===== config.mk =====
export PLATFORM = ihp-sg13g2
export DESIGN_NAME = inst_mem_loader
export DESIGN_NICKNAME = d
export VERILOG_FILES = /design/src/rtl/inst_mem_loader.sv
export SDC_FILE = /design/constraint.sdc
export NUM_CORES = 1
export LEC_CHECK = 0
export BUFFER_PORTS_ARGS = -buffer_cell sg13g2_buf_1
export CAP_MARGIN = 15
export CORE_MARGIN = 35
export CORE_UTILIZATION = 30
export DETAILED_ROUTE_END_ITERATION = 8
export PLACE_DENSITY_LB_ADDON = 0.3
export SLEW_MARGIN = 25
export SYNTH_ARGS = -nofsm -noshare
export SYNTH_HDL_FRONTEND = slang
export SYNTH_SLANG_ARGS = --single-unit

===== constraint.sdc =====
create_clock -name clk -period 1.88 [get_ports clk]
set_input_delay 0.282 -clock clk [delete_from_list [all_inputs] [get_ports clk]]
set_output_delay 0.282 -clock clk [all_outputs]
set_load 0.01 [all_outputs]

===== src/rtl/inst_mem_loader.sv =====
// inst_mem_loader: boot-time writer for the S-Machine instruction store.
// Framed byte stream in, big-endian 16-bit words out, CPU held until checksum.
module inst_mem_loader #(
    parameter int ADDR_W = 8
) (
    input  logic              clk,
    input  logic              rst_n,
    input  logic              start,
    input  logic [7:0]        rx_data,
    input  logic              rx_valid,
    output logic              rx_ready,
    output logic              mem_we,
    output logic [ADDR_W-1:0] mem_addr,
    output logic [15:0]       mem_wdata,
    output logic              cpu_hold,
    output logic              busy,
    output logic              done,
    output logic              err
);

    // LEN = 0 means a full store, but LEN stays an 8-bit field.
    localparam int FULL_CNT = (ADDR_W >= 8) ? 256 : (1 << ADDR_W);
    localparam logic [8:0] FULL_CNT_V = 9'(FULL_CNT);

    typedef enum logic [2:0] {
        S_IDLE,
        S_LEN,
        S_HI,
        S_LO,
        S_CSUM
    } state_t;

    state_t            state_q, state_d;
    logic [8:0]        cnt_q, cnt_d;
    logic [7:0]        acc_q, acc_d;
    logic [7:0]        hi_q, hi_d;
    logic [ADDR_W-1:0] idx_q, idx_d;
    logic              we_q, we_d;
    logic [ADDR_W-1:0] addr_q, addr_d;
    logic [15:0]       wdata_q, wdata_d;
    logic              hold_q, hold_d;
    logic              done_q, done_d;
    logic              err_q, err_d;
    logic              accept;

    assign rx_ready  = (state_q != S_IDLE);
    assign busy      = (state_q != S_IDLE);
    assign accept    = rx_valid && rx_ready;
    assign mem_we    = we_q;
    assign mem_addr  = addr_q;
    assign mem_wdata = wdata_q;
    assign cpu_hold  = hold_q;
    assign done      = done_q;
    assign err       = err_q;

    // Register bank, synchronous active-low reset.
    always_ff @(posedge clk) begin
        if (!rst_n) begin
            state_q <= S_IDLE;
            cnt_q   <= '0;
            acc_q   <= '0;
            hi_q    <= '0;
            idx_q   <= '0;
            we_q    <= 1'b0;
            addr_q  <= '0;
            wdata_q <= '0;
            hold_q  <= 1'b1;
            done_q  <= 1'b0;
            err_q   <= 1'b0;
        end else begin
            state_q <= state_d;
            cnt_q   <= cnt_d;
            acc_q   <= acc_d;
            hi_q    <= hi_d;
            idx_q   <= idx_d;
            we_q    <= we_d;
            addr_q  <= addr_d;
            wdata_q <= wdata_d;
            hold_q  <= hold_d;
            done_q  <= done_d;
            err_q   <= err_d;
        end
    end

    // Frame parser: next state, write strobe and completion flags.
    always_comb begin
        state_d = state_q;
        cnt_d   = cnt_q;
        acc_d   = acc_q;
        hi_d    = hi_q;
        idx_d   = idx_q;
        we_d    = 1'b0;
        addr_d  = addr_q;
        wdata_d = wdata_q;
        hold_d  = hold_q;
        done_d  = 1'b0;
        err_d   = err_q;
        unique case (state_q)
            S_IDLE: begin
                if (start) begin
                    state_d = S_LEN;
                    err_d   = 1'b0;
                    idx_d   = '0;
                    cnt_d   = '0;
                    acc_d   = '0;
                    hold_d  = 1'b1;
                end
            end
            S_LEN: begin
                if (accept) begin
                    cnt_d   = (rx_data == 8'd0) ? FULL_CNT_V
                                                : {1'b0, rx_data};
                    acc_d   = rx_data;
                    state_d = S_HI;
                end
            end
            S_HI: begin
                if (accept) begin
                    hi_d    = rx_data;
                    acc_d   = acc_q ^ rx_data;
                    state_d = S_LO;
                end
            end
            S_LO: begin
                if (accept) begin
                    we_d    = 1'b1;
                    addr_d  = idx_q;
                    wdata_d = {hi_q, rx_data};
                    idx_d   = idx_q + 1'b1;
                    cnt_d   = cnt_q - 9'd1;
                    acc_d   = acc_q ^ rx_data;
                    state_d = (cnt_q == 9'd1) ? S_CSUM : S_HI;
                end
            end
            S_CSUM: begin
                if (accept) begin
                    done_d  = 1'b1;
                    err_d   = (rx_data != acc_q);
                    hold_d  = (rx_data != acc_q);
                    state_d = S_IDLE;
                end
            end
            default: state_d = S_IDLE;
        endcase
    end

endmodule

==> flow_summary.toml, run 1 <==
[routing]
wl_metal3_mm = 6.03
drt_pre_antenna_iters = 4
metal4_length_um = 228
via_per_inst = 5.75
ant_nets = 0
wl_per_cell_um = 25.2
num_vias = 2946
wl_metal2_mm = 6.67
wl_mm = 12.9
drtIter0Drc = 81
drc = 0

[clock_tree]
cts.reportedPaths.clkPinSlew_ps = 30
cts_setup_buffers = 0
clock_sinks = 64
cts_tree = "built"
cts_buffers = 17
h-tree-depth = 4
holdBufCountCts = 0
cts_resized = 0
root_buffer = "buf_8"
clk-insertion-delay-late_ps = 300
clockBufferDepth = 2

[layout]
synthToLayoutAreaGrowth_pct = 22.1
nNetsFinal = 526
n_antenna_cell = 0
final_layout_size_suffix_gt1_share_pct = 4.88
instances_no_fill = 512

[pwr]
power_frac_seq_pct = 48.9
p_clk_share_pct = 45.0
leakage_nw = 816
cellInternalPower_w = 0.00324
p_comb_share_pct = 6.1
vdd_drop_max_mv = 7.49
swShare_pct = 16.9
p_per_area_nw_per_um2 = 512
p_switching_w = 0.000661

[timing]
rsz0062_at_grt = "false"
relSlewSlack_pct = 90.1
final-hold-violation-count = 0
finalMaxSlewViolations = 0
max_freq_mhz = 730
finalSetupViolations = 0
drv_fanout = 1
fin_worst_skew_ps = 13.0
finalCriticalPeriod_ps = 1370
tns_ps = 0
worstMarginPinSlew_ps = 248
period_share_pct = 72.9

[setup_path]
crit_top_cell = "buf_1"
crit_path_top_delay_cell = "dfrbpq_1"
crit_fanout = 8
critPathKind = "flip-flop to flip-flop"
cpPeakStageDelay_ps = 210
cp-end-kind = "flip-flop"
cp_cell_sequence = "buf_1 > nor2b_2 > and2_1 > buf_1 > buf_1 > nand2_1 > a21oi_1"
r2r_end = "mem_wdata[9]$_SDFFE_PN0P_"
rr_startpoint = "state_q[1]$_SDFFE_PN0P_"
r2r_slack_ps = 510
start_kind = "flip-flop"
cp-startpoint = "state_q[1]$_SDFFE_PN0P_"
cp.arrival_ps = 1540
rr_worst_depth = 7
required_ps = 2050
crit_end = "mem_wdata[9]$_SDFFE_PN0P_"

[grt]
grt-ovfl-total = 0
grt_pass1_vias = 2960
grt_max_degree = 17
grt.total_usage_pct = 3.89
antenna_found_initial = 0
grt_pass1_wl_mm = 20.2

[worst_hold_path]
hold_class = "primary input to flip-flop"

[synthesis]
ys.flop_type = "dfrbpq_1"
synth_cell_types = 38
synth_comb_area_leader = "simple AND/OR/NAND/NOR gates"
syn_inst = 387
synth_area_um2 = 6250
synth_area_leaders = "dfrbpq_1, nand2_1, a21oi_1"
yosysWarnings = 1
synthMuxAreaShare_pct = 2.64
syn_area_per_cell_um2 = 16.1
ys_ff_latch = 64
synth_compound_area_share_pct = 14.1
yosysTopAreaCell = "dfrbpq_1"
yosysSeqAreaShare_pct = 50.2
synth_xor_area_share_pct = 2.32
ys_top_cells_by_count = "nand2_1, dfrbpq_1, a21oi_1"
yosysMostFrequentCell = "nand2_1"
yosys.area.top_type_share_pct = 50.2
synth-simple-area-share_pct = 24.5

[floorplan]
start_util_pct = 31.0
rows = 37
core_um2 = 20100
io_pins = 42
taps = 0
fp.dieW_um = 214
die_area_um2 = 45900
die_h_um = 214

[outcome]
outcome = "finished, violations left"
violations = "fanout limit"

[place]
dp_hpwl_mm = 9.86
dpl.cell_count = 495
port_buffers = 41
gp_congestion = 0.497

[job]
maxCapViolCount = 0
-- critical path, delay by kind of cell, from the launching register on --
| family | cells | cell delay, ps |
|---|---|---|
| AO/OA/AOI/OAI | 1 | 70 |
| AND/OR/NAND/NOR | 3 | 440 |
| flip-flops | 1 | 210 |
| buffers and inverters | 3 | 530 |
-- power groups by stage --
stage          combinational, W  clock, W  sequential [W]
2_1_floorplan          0.000192         0         0.00192
3_3_place_gp           0.000235         0         0.00192
3_5_place_dp           0.000235         0         0.00192
4_1_cts                0.000237   0.00179         0.00191
5_1_grt                0.000268   0.00184         0.00191
6_report               0.000238   0.00176         0.00191
-- cell families after synthesis --
group,count (synthesis)
other,1
xor gates and xnor gates,10
buffers and inverters,33
muxes,9
DFF,64
and+or+nand+nor,177
AOI/OAI and AO/OA,93
-- sequential cells by signal, indices dropped and copies added, names as in the netlist --
register and cells:
mem_we 1, done 1, cnt_q 9, idx_q 8, mem_addr 8, state_q 3, acc_q 8, mem_wdata 16
err 1, hi_q 8, cpu_hold 1
-- placed cells by master, fill, tap and decap left out, types with 2 or more instances in the layout --
master,n
a21o_1,3
a21oi_1,50
a22oi_1,7
and2_1,14
and3_1,2
buf_1,71
buf_16,16
dfrbpq_1,64
inv_1,7
mux2_1,8
nand2_1,68
nand2b_1,6
nand3_1,13
nand3b_1,4
nand4_1,5
nor2_1,31
nor2_2,2
nor2b_1,3
nor3_1,7
nor4_1,4
o21ai_1,31
or2_1,3
or3_1,8
or4_1,2
tiehi,64
xnor2_1,9
-- per-layer routing --
metal | vias up | GRT usage, % | part of all wire [%]
Metal1 | 1559 | - | -
Metal3 | 44 | 6.43 | 47
Metal4 | 0 | 0 | 1.8
Metal5 | - | 0 | 0
Metal2 | 1343 | 9.41 | 52
-- worst min-delay path by stage --
stage / startpoint / slack [ps] / to / cells after the start
2_1_floorplan: cnt_q[6]$_SDFFE_PN0P_ / 270 / cnt_q[6]$_SDFFE_PN0P_ / 2
3_5_place_dp: hi_q[3]$_SDFFE_PN0P_ / 290 / mem_wdata[11]$_SDFFE_PN0P_ / 2
6_report: rx_valid / 270 / done$_SDFF_PN0_ / 2
5_1_grt: rx_data[5] / 280 / mem_wdata[5]$_SDFFE_PN0P_ / 3
3_3_place_gp: mem_wdata[9]$_SDFFE_PN0P_ / 280 / mem_wdata[9]$_SDFFE_PN0P_ / 2
4_1_cts: rx_valid / 260 / done$_SDFF_PN0_ / 2
-- metrics by stage --
stage | power, W | hold slack (ps) | area (um^2) | util [%] | worst slack, ps
6_report | 0.00390 | 266 | 7620 | 37.8 | 510
5_1_grt | 0.00402 | 278 | 7620 | 37.8 | 376
4_1_cts | 0.00394 | 258 | 7620 | 37.8 | 489
3_5_place_dp | 0.00216 | 286 | 6870 | 34.1 | 495
3_3_place_gp | 0.00216 | 285 | 6870 | 34.1 | 551
2_1_floorplan | 0.00211 | 270 | 6700 | - | 861
-- final cells by class --
cell class                 instances  area (um^2)
clock buffer                      17          749
timing repair buffer              71          515
fill                            1289        12500
inverter                           7         38.1
tie                               64          464
multi-input combinational        289         2720
sequential                        64         3140
Power figures use the tool's default switching activity.
==> inputs of run 2 (changes only) <==
Settings changed: ABC_AREA set to 1.
Clock period 1.88 ns to 1.2 ns, I/O delays scaled along.
==> run 2 against run 1 <==
Against the previous run:
- the flow still finishes with violations (fanout limit)
- count of clock-buffer cells in the layout unchanged
- synthesized cell count shrank 0.78%
- utilization up 2.4 points
- critical path depth up 2
- largest cell class unchanged
- largest power group unchanged
- highest routed layer unchanged
==> flow_summary.toml, run 2 <==
[synthesis]
syn_area_per_cell_um2 = 15.1
yosysMostFrequentCell = "a21oi_1"
ys_top_cells_by_count = "a21oi_1, dfrbpq_1, o21ai_1"
ys_ff_latch = 64
synth_area_leaders = "dfrbpq_1, a21oi_1, o21ai_1"
ys.flop_type = "dfrbpq_1"
synth_cell_types = 23
synth_area_um2 = 5810
yosysTopAreaCell = "dfrbpq_1"
syn_inst = 384
yosys.area.top_type_share_pct = 54.0
yosysSeqAreaShare_pct = 54.0
yosysWarnings = 1

[layout]
n_antenna_cell = 0
synthToLayoutAreaGrowth_pct = 31.0
mostFrequentLayoutCell = "buf_1"
nNetsFinal = 547
n_fill_cell = 1223
utilization_pct = 40.3
final_layout_size_suffix_gt1_share_pct = 10.3
final_cell_mix = "buf_1, a21oi_1, tiehi, dfrbpq_1, o21ai_1"
largest_register_ffs = 16

[timing]
period_share_pct = 92.8
finalMaxSlewViolations = 0
max_freq_mhz = 898
final-hold-violation-count = 0
finalCriticalPeriod_ps = 1110
worstMarginPinSlew_ps = 204
finalSetupViolations = 0
drv_fanout = 1
relSlewSlack_pct = 91.9
fin_ws_ps = 86.4
rsz0062_at_grt = "false"
fin_worst_skew_ps = 14.5

[setup_path]
cpPeakStageDelay_ps = 210
cp_top_family = "simple AND/OR/NAND/NOR gates"
cp_cell_sequence = "inv_2 > nor2_2 > inv_2 > nor2_2 > nand2_2 > o21ai_1 > buf_2 > a21oi_1 > nor3_2"
cp-end-kind = "flip-flop"
cp.depth = 9
start_kind = "flip-flop"
crit_path_top_delay_cell = "dfrbpq_2"
critPathKind = "flip-flop to flip-flop"
crit_fanout = 6
cp.arrival_ps = 1270
r2r_slack_ps = 90
cp_num_buf_inv = 3
required_ps = 1350
rr_worst_depth = 9

[place]
port_buffers = 41
dp_hpwl_mm = 9.64
gp_congestion = 0.484
preCtsSetupSlack_ps = -32.9

[routing]
num_vias = 2869
drt_pre_antenna_iters = 4
via_per_inst = 5.38
ant_nets = 0
drc = 0
drtIter0Drc = 77
wl_mm = 12.2
wl_per_cell_um = 22.8

[clock_tree]
h-tree-depth = 4
root_buffer = "buf_8"
cts_buffers = 17
cts.reportedPaths.clkPinSlew_ps = 30
cts_tree = "built"
clk-insertion-delay-late_ps = 300
clock_sinks = 64
clockBufferDepth = 2
holdBufCountCts = 0

[grt]
antenna_found_initial = 0
grt_use_metal2_pct = 9.13
gr-max-usage-layer = "Metal2"
grt-ovfl-total = 0
grt.total_usage_pct = 3.76
grt_pass1_vias = 2949
grt.metal3_usage_pct = 6.22
grt_pass1_wl_mm = 18.8
use_metal4_pct = 0
grt_max_degree = 17

[floorplan]
io_pins = 42
taps = 0
fp.dieW_um = 209
rows = 36
start_util_pct = 30.8
core_um2 = 18900
die_area_um2 = 43700
die_h_um = 209

[pwr]
p_per_area_nw_per_um2 = 1070
leakage_nw = 735
vdd_drop_max_mv = 12.6

[worst_hold_path]
hold_path_depth = 3
hold_class = "primary input to flip-flop"

[job]
maxCapViolCount = 0

[outcome]
outcome = "finished, violations left"
violations = "fanout limit"
==> run 2: worst paths after layout <==
path | startpoint | to
hold / removal | rx_data[3] | mem_wdata[3]$_SDFFE_PN0P_
hold reg to reg | mem_addr[6]$_SDFFE_PN0P_ | mem_addr[6]$_SDFFE_PN0P_
setup reg to reg | state_q[1]$_SDFFE_PN0P_ | idx_q[4]$_SDFFE_PN0P_
setup / recovery | state_q[1]$_SDFFE_PN0P_ | idx_q[4]$_SDFFE_PN0P_
==> run 2: worst min-delay path, stage by stage <==
cell,delay (ps)
buf_1,100
o21ai_1,110
a21oi_1,30
==> run 2: cells by family after synthesis <==
logic type	share of synthesized area, %
compound gates	20.2
xor+xnor	2.50
buf+inv	7.47
flops	54.0
other cells	0.125
simple gates	15.7
==> run 2: timing repair <==
item	4_1_cts	5_1_grt
setup endpoints to repair	13	39
pin swaps	1	1
setup buffers	3	2
endpoints found under the hold margin	0	0
gates resized for setup	6	12
==> run 2: through the flow <==
stage | total power, W | instance area (um^2) | instances | TNS, ps | hold WS, ps
after floorplan | 0.00482 | 6270 | 447 | 0 | 269
after global placement | 0.00529 | 6760 | 511 | -156 | 276
after detailed placement | 0.00531 | 6760 | 511 | -59.9 | 279
after CTS | 0.00814 | 7540 | 531 | 0 | 155
after global routing | 0.00855 | 7610 | 533 | 0 | 163
final | 0.00816 | 7610 | 533 | 0 | 164
==> run 2: cell type report <==
type	instances	area, um^2	area share, %
Clock buffer	17	749	9.85
Inverter	49	279	3.67
Multi-Input combinational cell	250	2250	29.5
Sequential cell	64	3140	41.3
Tie cell	64	464	6.11
Timing Repair Buffer	89	728	9.57
==> run 2: per-layer routing <==
layer | part of all wire (%) | wire, um
Metal3 | 45 | 5500
Metal5 | 0 | 0
Metal4 | 0.73 | 89
Metal2 | 54 | 6570
==> run 2: power by group <==
group	total (W)	switching, W	internal [W]
registers	0.00361	0.000161	0.00345
logic	0.00180	0.00112	0.000677
clock network	0.00276	0.000766	0.00199
==> inputs of run 3 (changes only) <==
Settings changed: CTS_BUF_LIST set to sg13g2_buf_16.
==> run 3 against run 2 <==
Against the previous run:
- the flow still finishes with violations (fanout limit)
- routed wire length fell by 0.23%
- utilization rose by 0.11 points
- non-clock buffer count unchanged
- critical endpoint is now acc_q[2]$_SDFFE_PN0P_
- highest routed layer unchanged
==> flow_summary.toml, run 3 (synthesis results as in run 2) <==
[layout]
nNetsFinal = 547
design_area_um2 = 7630
final_cell_mix = "buf_1, a21oi_1, tiehi, dfrbpq_1, o21ai_1"
largest_register_ffs = 16
mostFrequentLayoutCell = "buf_1"
n_antenna_cell = 0
final_layout_size_suffix_gt1_share_pct = 10.1
synthToLayoutAreaGrowth_pct = 31.3

[floorplan]
start_util_pct = 30.8
die_area_um2 = 43700
core_um2 = 18900
die_h_um = 209
rows = 36
io_pins = 42
taps = 0
fp.dieW_um = 209

[clock_tree]
clk-insertion-delay-late_ps = 220
cts.reportedPaths.clkPinSlew_ps = 20
holdBufCountCts = 0
cts_tree = "built"
root_buffer = "buf_16"
h-tree-depth = 4
cts_buffers = 17
clockBufferDepth = 2
clock_sinks = 64

[pwr]
p_clk_share_pct = 34.1
leakage_nw = 734
p_switching_w = 0.00205
vdd_drop_max_mv = 12.6
power_frac_seq_pct = 44.0
cellInternalPower_w = 0.00616
swShare_pct = 24.9
p_comb_share_pct = 21.9
p_per_area_nw_per_um2 = 1080

[place]
dp_hpwl_mm = 9.64
gp_congestion = 0.484
post_dp_cell_area_um2 = 6760
preCtsSetupSlack_ps = -32.9
port_buffers = 41

[grt]
grt_pass1_wl_mm = 18.8
grt_max_degree = 17
grt_pass1_vias = 2950
grt-ovfl-total = 0
grt.total_usage_pct = 3.75
antenna_found_initial = 0

[setup_path]
rr_worst_depth = 10
cp.arrival_ps = 1220
start_kind = "flip-flop"
rr_startpoint = "state_q[2]$_SDFFE_PN0P_"
required_ps = 1280
critPathKind = "flip-flop to flip-flop"
crit_fanout = 8
r2r_end = "acc_q[2]$_SDFFE_PN0P_"
cp-end-kind = "flip-flop"
r2r_slack_ps = 70

[timing]
fin_worst_skew_ps = 15.7
worstMarginPinSlew_ps = 197
whs_ps = 248
drv_fanout = 1
final-hold-violation-count = 0
finalCriticalPeriod_ps = 1130
max_freq_mhz = 883
tns_ps = 0
relSlewSlack_pct = 92.1
finalMaxSlewViolations = 0
finalSetupViolations = 0
rsz0062_at_grt = "true"
fin_ws_ps = 67.2
period_share_pct = 94.4

[routing]
via_per_inst = 5.44
wl_metal3_mm = 5.45
ant_nets = 0
num_vias = 2900
wl_per_cell_um = 22.8
drc = 0
metal4_length_um = 169
wl_mm = 12.1
wl_metal2_mm = 6.51
drtIter0Drc = 77
drt_pre_antenna_iters = 4

[worst_hold_path]
hold_start = "rx_data[3]"
hold_class = "primary input to flip-flop"
hold_path_depth = 3
worst_hold_path.endpoint = "mem_wdata[3]$_SDFFE_PN0P_"

[outcome]
violations = "fanout limit"
outcome = "finished, violations left"

[job]
maxCapViolCount = 0
==> run 3: changes by cell type in the layout (fill, tap and decap cells not counted) <==
cell      delta
buf_16       +1
buf_8        -1
dfrbpq_1     +1
dfrbpq_2     -1
==> run 3: routing by layer <==
layer   up-vias  track usage (%)  share of wire [%]
Metal1     1566                -                  -
Metal2     1290             9.13                 54
Metal3       44             6.17                 45
Metal4        0                0                1.4
Metal5        -                0                  0
==> run 3: worst max-delay path, stage by stage (launching register included) <==
cell and delay (ps):
dfrbpq_1 250, nor2_2 80, inv_2 40, nor2_2 40, nand2_2 50, nand3_1 120
buf_4 120, inv_2 50, buf_4 120, o21ai_1 60, a21oi_1 70
==> run 3: power by group through the flow <==
stage	Sequential (W)	Combinational (W)	Clock, W
floorplan	0.00361	0.00120	0
CTS	0.00361	0.00174	0.00284
finish	0.00361	0.00180	0.00280
global route	0.00364	0.00203	0.00293
global placement	0.00362	0.00167	0
detailed placement	0.00363	0.00168	0
==> run 3: repair_timing <==
item,in CTS,in global routing
endpoints found under the hold margin,0,0
pin swaps,1,1
setup endpoints to repair,13,36
setup buffers,3,2
gates resized for setup,6,11
==> run 3: cell type report <==
cell class	instances	area, um^2
Tie cell	64	464
Multi-Input combinational cell	250	2250
Fill cell	1221	11300
Inverter	49	279
Clock buffer	17	771
Timing Repair Buffer	89	728
Sequential cell	64	3140
==> run 3: metrics by stage <==
| step | util, % | std cells | total power, W |
|---|---|---|---|
| after floorplan | - | 447 | 0.00482 |
| after global placement | 35.8 | 511 | 0.00529 |
| after detailed placement | 35.8 | 511 | 0.00531 |
| after CTS | 40.1 | 531 | 0.00819 |
| after global routing | 40.4 | 533 | 0.00860 |
| final | 40.4 | 533 | 0.00821 |
==> run 3: worst max path at each step <==
stage | from | end | slack [ps]
5_1_grt | state_q[2]$_SDFFE_PN0P_ | cnt_q[6]$_SDFFE_PN0P_ | -6
3_5_place_dp | state_q[2]$_SDFFE_PN0P_ | acc_q[6]$_SDFFE_PN0P_ | -30
3_3_place_gp | state_q[2]$_SDFFE_PN0P_ | acc_q[6]$_SDFFE_PN0P_ | -80
6_report | state_q[2]$_SDFFE_PN0P_ | acc_q[2]$_SDFFE_PN0P_ | 70
2_1_floorplan | state_q[2]$_SDFFE_PN0P_ | idx_q[1]$_SDFFE_PN0P_ | 120
4_1_cts | state_q[2]$_SDFFE_PN0P_ | acc_q[6]$_SDFFE_PN0P_ | 6
